--- src/rtl/song_sequencer_pkg.sv ---
// Shared types and constants for the song sequencer and its note player.
package song_sequencer_pkg;

    localparam int SONG_SEL_W = 2;   // 4 songs
    localparam int IDX_W      = 5;   // 32 entries per song
    localparam int NOTE_W     = 6;   // frequency ROM address
    localparam int DUR_W      = 6;   // duration in 1/48 s beats
    localparam int ADDR_W     = SONG_SEL_W + IDX_W;
    localparam int WORD_W     = NOTE_W + DUR_W;

    // A zero duration terminates a song early.
    localparam logic [DUR_W-1:0] END_MARKER = '0;
    localparam logic [IDX_W-1:0] LAST_IDX   = '1;

    typedef enum logic [2:0] {
        S_IDLE,
        S_ADDR,
        S_LOAD,
        S_WAIT,
        S_DONE
    } state_e;

endpackage

--- src/rtl/song_sequencer_rom.sv ---
// Song table: address {song, idx}, data {note, dur}, one-cycle registered read.
module song_sequencer_rom
    import song_sequencer_pkg::*;
(
    input  logic              clk,
    input  logic [ADDR_W-1:0] addr,
    output logic [WORD_W-1:0] dout
);

    // Songs 0-2 are short hand-written tunes ending in a zero duration;
    // song 3 fills all 32 slots so the sequencer has to stop on the index.
    function automatic logic [WORD_W-1:0] rom_word(input logic [ADDR_W-1:0] a);
        logic [IDX_W-1:0] i;
        i        = a[IDX_W-1:0];
        rom_word = '0;
        case (a[ADDR_W-1:IDX_W])
            2'd0: case (i)
                5'd0:    rom_word = {6'd37, 6'd12};
                5'd1:    rom_word = {6'd20, 6'd6};
                5'd2:    rom_word = {6'd15, 6'd9};
                5'd3:    rom_word = {6'd44, 6'd3};
                default: ;
            endcase
            2'd1: case (i)
                5'd0:    rom_word = {6'd10, 6'd4};
                5'd1:    rom_word = {6'd11, 6'd5};
                5'd2:    rom_word = {6'd12, 6'd6};
                default: ;
            endcase
            2'd2: case (i)
                5'd0:    rom_word = {6'd50, 6'd7};
                5'd1:    rom_word = {6'd51, 6'd8};
                default: ;
            endcase
            default: rom_word = {{i, 1'b1}, {1'b0, i} + 6'd1};
        endcase
    endfunction

    // Registered read port.
    always_ff @(posedge clk) begin
        dout <= rom_word(addr);
    end

endmodule

--- src/rtl/song_sequencer.sv ---
// Walks the selected song in ROM, hands each note to the player with a
// one-cycle load pulse, waits for the player's done edge, flags end of song.
module song_sequencer
    import song_sequencer_pkg::*;
(
    input  logic                  clk,
    input  logic                  reset_n,
    input  logic                  play,
    input  logic [SONG_SEL_W-1:0] song,
    input  logic                  note_done,
    output logic [NOTE_W-1:0]     note_to_load,
    output logic [DUR_W-1:0]      duration_to_load,
    output logic                  load_new_note,
    output logic                  song_done
);

    state_e                state_q, state_d;
    logic [IDX_W-1:0]      idx_q, idx_d;
    logic [SONG_SEL_W-1:0] song_q, song_d;
    logic [NOTE_W-1:0]     note_q, note_d;
    logic [DUR_W-1:0]      dur_q, dur_d;
    logic                  load_q, load_d;
    logic                  done_q, done_d;
    logic                  nd_q, nd_d;

    logic [WORD_W-1:0]     rom_dout;
    logic [NOTE_W-1:0]     rom_note;
    logic [DUR_W-1:0]      rom_dur;
    logic                  nd_rise;

    song_sequencer_rom u_song_rom (
        .clk  (clk),
        .addr ({song_q, idx_q}),
        .dout (rom_dout)
    );

    assign rom_note = rom_dout[WORD_W-1:DUR_W];
    assign rom_dur  = rom_dout[DUR_W-1:0];
    // Edge reference freezes while paused, so a done that rises during a
    // pause is still seen as an edge once play returns.
    assign nd_rise  = note_done & ~nd_q;

    // Next-state, index, song latch and output register inputs.
    always_comb begin
        state_d = state_q;
        idx_d   = idx_q;
        song_d  = song_q;
        note_d  = note_q;
        dur_d   = dur_q;
        load_d  = 1'b0;
        done_d  = 1'b0;
        nd_d    = play ? note_done : nd_q;

        if (song != song_q) begin
            // A new selection restarts from entry 0, whatever we were doing.
            song_d  = song;
            idx_d   = '0;
            state_d = play ? S_ADDR : S_IDLE;
        end else begin
            case (state_q)
                S_IDLE: if (play) state_d = S_ADDR;
                S_ADDR: state_d = S_LOAD;
                S_LOAD: begin
                    if (rom_dur == END_MARKER) begin
                        state_d = S_DONE;
                    end else begin
                        note_d  = rom_note;
                        dur_d   = rom_dur;
                        load_d  = 1'b1;
                        state_d = S_WAIT;
                    end
                end
                S_WAIT: begin
                    if (play && nd_rise) begin
                        if (idx_q == LAST_IDX) begin
                            state_d = S_DONE;
                        end else begin
                            idx_d   = idx_q + IDX_W'(1);
                            state_d = S_ADDR;
                        end
                    end
                end
                S_DONE: if (!play) state_d = S_IDLE;
                default: state_d = S_IDLE;
            endcase
            // Pulse song_done once on entry and rewind for the next play.
            if (state_d == S_DONE && state_q != S_DONE) begin
                done_d = 1'b1;
                idx_d  = '0;
            end
        end
    end

    // State and output registers with synchronous active-low reset.
    always_ff @(posedge clk) begin
        if (!reset_n) begin
            state_q <= S_IDLE;
            idx_q   <= '0;
            song_q  <= song;
            note_q  <= '0;
            dur_q   <= '0;
            load_q  <= 1'b0;
            done_q  <= 1'b0;
            nd_q    <= 1'b0;
        end else begin
            state_q <= state_d;
            idx_q   <= idx_d;
            song_q  <= song_d;
            note_q  <= note_d;
            dur_q   <= dur_d;
            load_q  <= load_d;
            done_q  <= done_d;
            nd_q    <= nd_d;
        end
    end

    assign note_to_load     = note_q;
    assign duration_to_load = dur_q;
    assign load_new_note    = load_q;
    assign song_done        = done_q;

endmodule
--- config.mk ---
export PLATFORM = ihp-sg13g2
export DESIGN_NAME = song_sequencer
export DESIGN_NICKNAME = d
export VERILOG_FILES = /design/src/rtl/song_sequencer_pkg.sv /design/src/rtl/song_sequencer_rom.sv /design/src/rtl/song_sequencer.sv
export SDC_FILE = /design/constraint.sdc
export NUM_CORES = 1
export LEC_CHECK = 0
export BUFFER_PORTS_ARGS = -buffer_cell sg13g2_buf_2
export CORE_ASPECT_RATIO = 0.8
export CORE_MARGIN = 25
export CORE_UTILIZATION = 40
export CTS_CLUSTER_DIAMETER = 200
export DETAILED_ROUTE_END_ITERATION = 10
export GPL_TIMING_DRIVEN = 0
export PLACE_DENSITY = 0.6
export SLEW_MARGIN = 10
export SYNTH_ARGS = -nofsm -noshare
export SYNTH_HDL_FRONTEND = slang
export SYNTH_HIERARCHICAL = 1
export SYNTH_SLANG_ARGS = --single-unit
--- constraint.sdc ---
create_clock -name clk -period 1.24 [get_ports clk]
set_input_delay 0.248 -clock clk [delete_from_list [all_inputs] [get_ports clk]]
set_output_delay 0.248 -clock clk [all_outputs]
set_load 0.03 [all_outputs]
==> metrics.md, run 1 <==
| Metric | Value |
|---|---|
| Placeable Area | `8340 um^2` |
| RSZ-0062 raised after global routing | `true` |
| Worst-skew pair later-pin latency | `between 0.2 and 0.25 ns` |
| VDD IR max | `about 0.0066 V` |
| Clk sink count | `37` |
| Fin nets | `approximately 290` |
| Critical path capture point type | `flop` |
| Number of global-route vias before repair | `~1600` |
| CP endpoint | `state_q[0]$_SDFF_PN0_` |
| Fmax | `around 850 MHz` |
| Total power | `around 0.0023 W` |
| Initial DRC count | `54` |
| CTS max path bufs | `2` |
| Final setup vio count | `0` |
| ANT nets after route | `0` |
| Wirelength per Cell | `~20 um` |
| Layout cell share with drive strength beyond 1 | `0.190` |
| Row count | `21` |
| Main synth FF type | `dfrbpq_1` |
| Final TNS setup | `0 ns` |
| Synthesis-stage register bit count | `37` |
| Final Hold Fails | `0` |
| WP data required | `about 1.4 ns` |
| Initial antenna violation count | `0` |
| Static leakage | `270 nW` |
| Setup crit start | `song_q[0]$_DFFE_PP_` |
| GPL Wtd Cong | `about 0.48` |
| Post-DP HPWL | `4.30 mm` |
| WL final | `~5.7 mm` |
| Worst-path cell chain | `xnor2_1 > nand3b_1 > buf_1 > buf_1 > buf_1 > buf_1 > buf_1 > buf_1 > a21oi_2 > a21o_1` |
| Outcome | `finished clean` |
| Clock buffer count from CTS | `9` |
| TritonRoute pass-1 iters | `4` |
| Total gr overflow | `0` |
| Buffers on Ports | `18` |
| DIE AREA | `21000 um^2` |
| Total track usage | `0.0392` |
| Warning count from the yosys run | `4` |
| Clk_skew | `roughly 0.0043 ns` |
| Least-Margin Pin Slew | `between 0.2 and 0.3 ns` |
| Starting density of the core | `0.429` |
| Final period utilization | `0.951` |
| Cell mode on critical path | `buf_1` |
| Max-slew violations | `0` |
| Cell Count, Final, Fillers Out | `about 280` |
| Crit path buffers/inverters | `6` |
| IO Pins | `20` |
| Cell Pwr Density | `approximately 530 nW/um^2` |
| Placed cells | `260` |
| Mapped Cells | `196` |
| Pins over their fanout limit | `0` |
| CP startpoint kind | `flop` |
| CP Class | `flop to flop` |
| Data arrival, critical path | `roughly 1.3 ns` |
| Max_cap viols | `0` |
| Worst reg-to-reg path cell count | `10` |
| Fin crit period | `1.18 ns` |
| Flop2flop setup slack | `a little over 0.06 ns` |
| CTS root buf | `buf_4` |
| Synth Cell Area | `between 3000 and 4000 um^2` |
| DRC | `0` |
| CTS clk-pin slew, worst paths | `~0.04 ns` |
| Die height | `135 um` |
| Util after Layout | `0.519` |
| First-pass GRT wire length | `9.01 mm` |
| Antenna Cells | `0` |
| Crit path depth | `10` |
| Delay-heaviest family, CP | `buffers and inverters` |
| Crit path max fanout | `3` |
| Register area share after synthesis | `0.507` |
| Crit-path slowest cell | `dfrbpq_2` |
| Cell variety after synth | `37` |
| Area growth, synth to finish | `21.0%` |
| Worst Hold Class | `input pin to flop` |
| DR vias | `about 1600` |
| CP peak stage delay | `roughly 0.20 ns` |
| H-tree Lvls | `3` |
| Headroom to the max-slew limit | `0.889` |
| Final hold slack | `roughly 0.18 ns` |
| Reg2reg end | `state_q[0]$_SDFF_PN0_` |
| Fillcell total | `490` |
| Synthesized area per cell | `18.2 um^2` |
| Worst reg2reg path startpoint | `song_q[0]$_DFFE_PP_` |
| Via density | `between 5 and 6` |
| Largest net degree at the start of global routing | `9` |
| CTS tree | `done` |
| N_taps | `0` |
| Die width | `approximately 160 um` |
worst register-to-register path, stage by stage (launching register included):
cell and delay, ns:
dfrbpq_2 0.20, xnor2_1 0.13, nand3b_1 0.17, buf_1 0.10, buf_1 0.06, buf_1 0.06
buf_1 0.06, buf_1 0.06, buf_1 0.07, a21oi_2 0.05, a21o_1 0.11
metal layers:
layer   routed length (um)  up-vias  GRT usage
Metal1                   -      841          -
Metal4                  91        6          0
Metal5                  12        -          0
Metal2                2860      681     0.0881
Metal3                2720       30     0.0703
report_power, final:
| part | switching [W] | internal (W) |
|---|---|---|
| Combinational | 0.0000727 | 0.0000523 |
| Sequential | 0.00000825 | 0.00163 |
| Clock | 0.000267 | 0.000273 |
final cells by class:
class | count | area (um^2) | area share
Buffer | 10 | 145 | 0.0335
Clock buffer | 9 | 131 | 0.0302
Clock inverter | 3 | 16.3 | 0.00377
Inverter | 4 | 27.2 | 0.00629
Multi-Input combinational cell | 143 | 1580 | 0.366
Sequential cell | 37 | 1820 | 0.420
Tie cell | 37 | 269 | 0.0621
Timing Repair Buffer | 41 | 341 | 0.0788
logic make-up (layout without fill, tap and decap cells):
logic type,Yosys count,in the layout,synth area share
other cells,2,37,0.00406
simple gates,93,93,0.262
flops,37,37,0.507
compound gates,31,31,0.0877
xor+xnor,7,7,0.0284
buf+inv,14,67,0.0482
mux,12,12,0.0624
sequential cells by signal, indices dropped and copies added (netlist names):
name	cells
duration_to_load	6
idx_q	5
load_new_note	1
nd_q	1
note_to_load	6
song_done	1
song_q	2
state_q	3
u_song_rom/dout	12
worst min-delay path by stage:
stage | from | end | slack (ns) | depth (start not counted)
2_1_floorplan | nd_q$_SDFFE_PN0P_ | nd_q$_SDFFE_PN0P_ | 0.28 | 2
3_3_place_gp | nd_q$_SDFFE_PN0P_ | nd_q$_SDFFE_PN0P_ | 0.30 | 2
3_5_place_dp | nd_q$_SDFFE_PN0P_ | nd_q$_SDFFE_PN0P_ | 0.30 | 2
4_1_cts | song[1] | song_q[1]$_DFFE_PP_ | 0.17 | 2
5_1_grt | song[1] | song_q[1]$_DFFE_PP_ | 0.15 | 2
6_report | song[1] | song_q[1]$_DFFE_PP_ | 0.18 | 2
cells in the final DEF, fill, tap and decap left out, types with 4 or more instances in the layout:
cell / count
mux2_1: 9
nor2b_1: 4
nand2b_1: 4
xnor2_1: 4
buf_2: 21
and3_1: 6
a21o_1: 6
buf_4: 12
nor2_1: 7
nand3b_1: 4
tiehi: 37
inv_1: 6
nand4_1: 4
a21oi_1: 7
and2_1: 30
nor3_2: 5
nand3_1: 9
buf_1: 23
nand2_1: 6
o21ai_1: 13
dfrbpq_1: 35
cell usage after synthesis (all sizes together), types with 4 or more instances:
master / n / share of area
nand3b: 4 / 0.014
nor2b: 4 / 0.010
nand2: 8 / 0.018
and2: 30 / 0.076
o21ai: 13 / 0.033
nand3: 9 / 0.023
buf: 9 / 0.037
nand2b: 5 / 0.014
xnor2: 4 / 0.016
dfrbpq: 37 / 0.51
nor3: 8 / 0.030
a21o: 6 / 0.021
nand4: 4 / 0.012
mux2: 12 / 0.062
and3: 6 / 0.021
a21oi: 8 / 0.020
inv: 4 / 0.0076
nor2: 8 / 0.017
what timing repair did:
| item | in CTS | in global routing |
|---|---|---|
| hold buffers | 0 | 0 |
| setup endpoints to repair | 18 | 22 |
| setup buffers | 10 | 3 |
| pin swaps | 3 | 5 |
| resized for setup | 3 | 3 |
per-stage QoR:
stage | setup slack [ns] | area [um^2]
after detailed placement | -0.339 | 4070
after global routing | -0.0209 | 4330
final | 0.0610 | 4330
after global placement | -0.105 | 3990
after CTS | 0.00557 | 4300
after floorplan | 0.145 | 3830
(Power assumes the default switching activity.)
==> run 2: changes to the inputs <==
- PLACE_DENSITY: 0.6 -> unset
- PLACE_DENSITY_LB_ADDON: unset -> 0.1
==> run 2 against run 1 <==
Net effect:
- clock skew grew 0.00065 ns
- clock power increased by 1%
- setup slack improved by 0.026 ns
- fmax increased by 2.2%
- flip-flop and latch count unchanged
- global-route usage barely moved
- combinational power barely moved
- utilization grew 0.52 points
- cell count rose by 2.1%
- critical path depth decreased by 4
- count of clock-buffer cells in the layout unchanged
==> metrics.md, run 2 (synthesis gave the netlist of run 1 again) <==
| Metric | Value |
|---|---|
| Multi-input logic area | `1580 um^2` |
| IO Pins | `20` |
| CTS max path bufs | `2` |
| DR vias | `roughly 1600` |
| Die height | `135 um` |
| Area growth, synth to finish | `22.2%` |
| TritonRoute pass-1 iters | `4` |
| CTS root buf | `buf_4` |
| Clk sink count | `37` |
| Final Hold Fails | `0` |
| Initial DRC count | `66` |
| CP Class | `flop to flop` |
| CTS tree | `done` |
| Placed cells | `between 200 and 300` |
| Fmax | `867 MHz` |
| Commonest non-fill, non-tap cell in the layout | `tiehi` |
| Total gr overflow | `0` |
| DIE AREA | `roughly 21000 um^2` |
| CP peak stage delay | `approximately 0.2 ns` |
| Die width | `roughly 160 um` |
| CTS clk-pin slew, worst paths | `0.04 ns` |
| Pins over their fanout limit | `0` |
| Starting density of the core | `0.429` |
| Initial antenna violation count | `0` |
| Worst Hold Class | `input pin to flop` |
| Cell Count, Final, Fillers Out | `a little under 300` |
| Number of global-route vias before repair | `~1500` |
| Global routing usage on Metal2 | `0.0903` |
| Fin crit period | `around 1.2 ns` |
| Clk_skew | `between 0.004 and 0.005 ns` |
| Crit-path slowest cell | `dfrbpq_1` |
| Cell Pwr Density | `530 nW/um^2` |
| Commonest non-fill, non-tap cells in the layout | `tiehi, dfrbpq_1, and2_1` |
| GPL Wtd Cong | `roughly 0.49` |
| Wirelength per Cell | `20.2 um` |
| Outcome | `finished clean` |
| Static leakage | `between 200 and 300 nW` |
| Fillcell total | `500` |
| Largest register FFs | `12` |
| VDD IR max | `0.00379 V` |
| Total track usage | `0.0391` |
| Final hold slack | `~0.18 ns` |
| Data arrival, critical path | `approximately 1.3 ns` |
| Grt peak-use layer | `Metal2` |
| Critical path capture point type | `flop` |
| Headroom to the max-slew limit | `0.889` |
| Global routing usage on Metal3 | `0.0685` |
| Layout cell share with drive strength beyond 1 | `0.186` |
| Worst reg2reg path startpoint | `idx_q[0]$_SDFFE_PP0P_` |
| Final setup vio count | `0` |
| Crit path buffers/inverters | `3` |
| Buffers on Ports | `18` |
| Delay-heaviest family, CP | `buffers and inverters` |
| Worst-path cell chain | `buf_2 > buf_8 > buf_1 > nand4_1 > xor2_1 > nor2_1` |
| WP data required | `1.34 ns` |
| Fin nets | `between 200 and 300` |
| Post-DP HPWL | `approximately 4.3 mm` |
| CP startpoint kind | `flop` |
| H-tree Lvls | `3` |
| Hold Startpoint | `song[1]` |
| WL final | `5.85 mm` |
| Final period utilization | `0.930` |
| Clock buffer count from CTS | `9` |
| Placeable Area | `about 8300 um^2` |
| Worst-skew pair later-pin latency | `0.23 ns` |
| Antenna Cells | `0` |
| Max-slew violations | `0` |
| ANT nets after route | `0` |
| Max_cap viols | `0` |
| DRC | `0` |
| Metal4 global-route usage | `0` |
| First-pass GRT wire length | `roughly 9 mm` |
| Setup crit start | `idx_q[0]$_SDFFE_PP0P_` |
| Via density | `between 5 and 6` |
| Largest Register | `u_song_rom/dout` |
| Largest net degree at the start of global routing | `9` |
| Row count | `21` |
| Register area | `between 1500 and 2000 um^2` |
| Crit path max fanout | `8` |
| N_taps | `0` |
| Least-Margin Pin Slew | `0.277 ns` |
## run 2: cell count changes in the layout (fill, tap and decap cells not counted)
cell	previous run	this run
buf_1	23	29
## run 2: report_power, final
part	internal, W	total (W)	switching (W)
registers	0.00163	0.00164	0.00000826
logic	0.0000547	0.000128	0.0000728
clock network	0.000273	0.000547	0.000274
## run 2: layout make-up
type                    instances  share of cell area
flip-flops and latches         37               0.416
inverters                       4             0.00623
repair buffers                 47              0.0880
tie cells                      37              0.0614
clock inverters                 3             0.00374
plain buffers                  10              0.0332
clock buffers                   9              0.0299
multi-input cells             143               0.362
## run 2: through the flow
step | utilization | instance area, um^2 | setup TNS, ns | setup slack (ns) | power, W
4_1_cts | 0.517 | 4310 | 0 | 0.00515 | 0.00234
3_5_place_dp | 0.488 | 4070 | -2.57 | -0.299 | 0.00177
5_1_grt | 0.524 | 4370 | -0.0125 | -0.0125 | 0.00240
2_1_floorplan | - | 3830 | 0 | 0.145 | 0.00174
3_3_place_gp | 0.479 | 3990 | -1.33 | -0.0988 | 0.00177
6_report | 0.524 | 4370 | 0 | 0.0866 | 0.00232
## run 2: worst paths after layout
check	end	cells after the start	slack, ns
setup / recovery	u_song_rom/dout[4]$_SDFF_PP0_	6	0.09
hold / removal	song_q[1]$_DFFE_PP_	2	0.18
setup reg to reg	u_song_rom/dout[4]$_SDFF_PP0_	6	0.09
hold reg to reg	nd_q$_SDFFE_PN0P_	2	0.31
## run 2: repair_timing
item | in CTS | in global routing
gates resized for setup | 2 | 4
hold buffers | 0 | 0
setup buffers | 12 | 7
hold endpoints to repair | 0 | 0
endpoints found under the setup margin | 15 | 22
gates cloned | 0 | 0
pin swaps | 2 | 7
## run 2: worst register-to-register path: cells and delay by family (launching register included)
family	cells	stage delay (ns)
xor gates and xnor gates	1	0.14
buffers and inverters	3	0.41
DFF	1	0.20
and+or+nand+nor	2	0.26
## run 2: layer usage
metal   vias up  wire, um
Metal4        0        89
Metal1      859         -
Metal5        -         0
Metal3       23      2760
Metal2      676      3000
==> run 3: changes to the inputs <==
- PLACE_DENSITY_LB_ADDON: 0.1 -> unset
==> run 3 against run 2 <==
Net effect:
- setup slack got worse by 0.0043 ns
- flip-flop and latch count did not move
- largest power group unchanged
- largest cell class unchanged
- via count fell by 3.7%
- sequential power barely moved
==> metrics.md, run 3 (synthesis gave the netlist of run 1 again) <==
| Metric | Value |
|---|---|
| Cell mode on critical path | `nor3_2` |
| Wirelength per Cell | `~19 um` |
| CP startpoint kind | `flop` |
| CP peak stage delay | `0.21 ns` |
| Total gr overflow | `0` |
| Final Hold Fails | `0` |
| H-tree Lvls | `3` |
| CTS clk-pin slew, worst paths | `approximately 0.04 ns` |
| Die height | `between 100 and 150 um` |
| Crit path buffers/inverters | `2` |
| Fin crit period | `1.16 ns` |
| Setup crit start | `u_song_rom/dout[0]$_DFF_P_` |
| Clk_skew | `around 0.007 ns` |
| DIE AREA | `about 21000 um^2` |
| Final TNS setup | `0 ns` |
| Largest Register | `u_song_rom/dout` |
| IO Pins | `20` |
| Static leakage | `around 270 nW` |
| WL final | `about 5.5 mm` |
| N_taps | `0` |
| Cell Pwr Density | `537 nW/um^2` |
| WP data required | `approximately 1.4 ns` |
| Via density | `~5.3` |
| Final setup vio count | `0` |
| Initial antenna violation count | `0` |
| Final period utilization | `0.934` |
| Post-DP HPWL | `~4.1 mm` |
| Crit-path slowest cell | `or4_1` |
| Max-slew violations | `0` |
| Initial DRC count | `33` |
| Outcome | `finished clean` |
| Clk sink count | `37` |
| Headroom to the max-slew limit | `0.892` |
| ANT nets after route | `0` |
| DRC | `0` |
| Total track usage | `0.0381` |
| Fin nets | `287` |
| CP Class | `flop to flop` |
| RSZ-0062 raised after global routing | `false` |
| Pre-CTS WS | `-0.256 ns` |
| WL Metal2 | `2.84 mm` |
| TritonRoute pass-1 iters | `4` |
| Critical path capture point type | `flop` |
| Largest register FFs | `12` |
| Hold Path End | `song_q[0]$_DFFE_PP_` |
| Hold Startpoint | `song[0]` |
| Pins over their fanout limit | `0` |
| CTS root buf | `buf_4` |
| Least-Margin Pin Slew | `0.270 ns` |
| Commonest non-fill, non-tap cell in the layout | `tiehi` |
| First-pass GRT wire length | `~8.9 mm` |
| Metal3 WL post-DR | `between 2 and 3 mm` |
| Max_cap viols | `0` |
| Placed cells | `260` |
| Row count | `21` |
| Placeable Area | `roughly 8300 um^2` |
| Worst Hold Class | `input pin to flop` |
| Crit path max fanout | `8` |
| Number of global-route vias before repair | `approximately 1600` |
| Die width | `roughly 160 um` |
| Area growth, synth to finish | `20.5%` |
| DR WL Metal4 | `79 um` |
| Starting density of the core | `0.429` |
| Flop2flop setup slack | `0.08 ns` |
| GPL Wtd Cong | `between 0.4 and 0.5` |
| Worst reg2reg path startpoint | `u_song_rom/dout[0]$_DFF_P_` |
| Buffers on Ports | `18` |
| CTS max path bufs | `2` |
| Antenna Cells | `0` |
| DR vias | `1500` |
| Total power | `approximately 0.0023 W` |
| Largest net degree at the start of global routing | `9` |
| Reg2reg end | `note_to_load[4]$_SDFFE_PN0P_` |
| Worst reg-to-reg path cell count | `6` |
| Data arrival, critical path | `~1.3 ns` |
| Final hold slack | `approximately 0.17 ns` |
| VDD IR max | `~0.0043 V` |
| Commonest non-fill, non-tap cells in the layout | `tiehi, dfrbpq_1, and2_1` |
| CTS Hold Bufs | `0` |
| Cell Count, Final, Fillers Out | `around 280` |
| Worst-skew pair later-pin latency | `approximately 0.23 ns` |
| Worst hold stages | `2` |
| Fmax | `between 800 and 900 MHz` |
| Final Worst Setup Slack | `~0.082 ns` |
| Clock buffer count from CTS | `9` |
| Layout cell share with drive strength beyond 1 | `0.191` |
| Delay-heaviest family, CP | `simple AND/OR/NAND/NOR gates` |
| Worst-path cell chain | `or4_1 > nor3_2 > nor3_2 > buf_8 > buf_4 > mux2_1` |
| CTS tree | `done` |
## run 3: cell types whose count changed in the layout (fill, tap and decap cells not counted), sizes merged
cell,delta
buf,-8
## run 3: cell type report
| class | instances | area (um^2) |
|---|---|---|
| Buffer | 10 | 145 |
| Clock buffer | 9 | 131 |
| Clock inverter | 3 | 16.3 |
| Fill cell | 491 | 4040 |
| Inverter | 4 | 27.2 |
| Multi-Input combinational cell | 143 | 1580 |
| Sequential cell | 37 | 1820 |
| Tie cell | 37 | 269 |
| Timing Repair Buffer | 39 | 328 |
## run 3: metal layers
| metal | vias to the layer above | share of wire | GRT usage |
|---|---|---|---|
| Metal4 | 0 | 0.014 | 0 |
| Metal1 | 834 | - | - |
| Metal3 | 25 | 0.47 | 0.0656 |
| Metal2 | 641 | 0.52 | 0.0894 |
| Metal5 | - | 0 | 0 |
## run 3: stage by stage
stage	area, um^2	util
after CTS	4270	0.511
after floorplan	3830	-
after detailed placement	4070	0.488
final	4310	0.516
after global routing	4310	0.516
after global placement	3990	0.479
## run 3: worst max path at each step
stage / to / depth (start not counted)
5_1_grt: note_to_load[4]$_SDFFE_PN0P_ / 6
6_report: note_to_load[4]$_SDFFE_PN0P_ / 6
3_5_place_dp: note_to_load[4]$_SDFFE_PN0P_ / 6
2_1_floorplan: duration_to_load[5]$_SDFFE_PN0P_ / 5
3_3_place_gp: note_to_load[4]$_SDFFE_PN0P_ / 5
4_1_cts: u_song_rom/dout[4]$_SDFF_PP0_ / 6
## run 3: power by group
part	total (W)	internal (W)	switching, W
Sequential	0.00164	0.00163	0.00000908
Clock	0.000550	0.000273	0.000277
Combinational	0.000121	0.0000524	0.0000687
Total	0.00231	0.00196	0.000355
## run 3: repair_timing
action	in CTS	in global routing
endpoints found under the setup margin	12	19
gates resized for setup	3	2
pin swaps	3	4
setup buffers	5	6
gates cloned	0	0
## run 3: worst register-to-register path: cells and delay by family, from the launching register on
family        cells  stage delay (ns)
buf+inv           2             0.20
simple gates      3             0.53
mux               1             0.14
flops             1             0.18
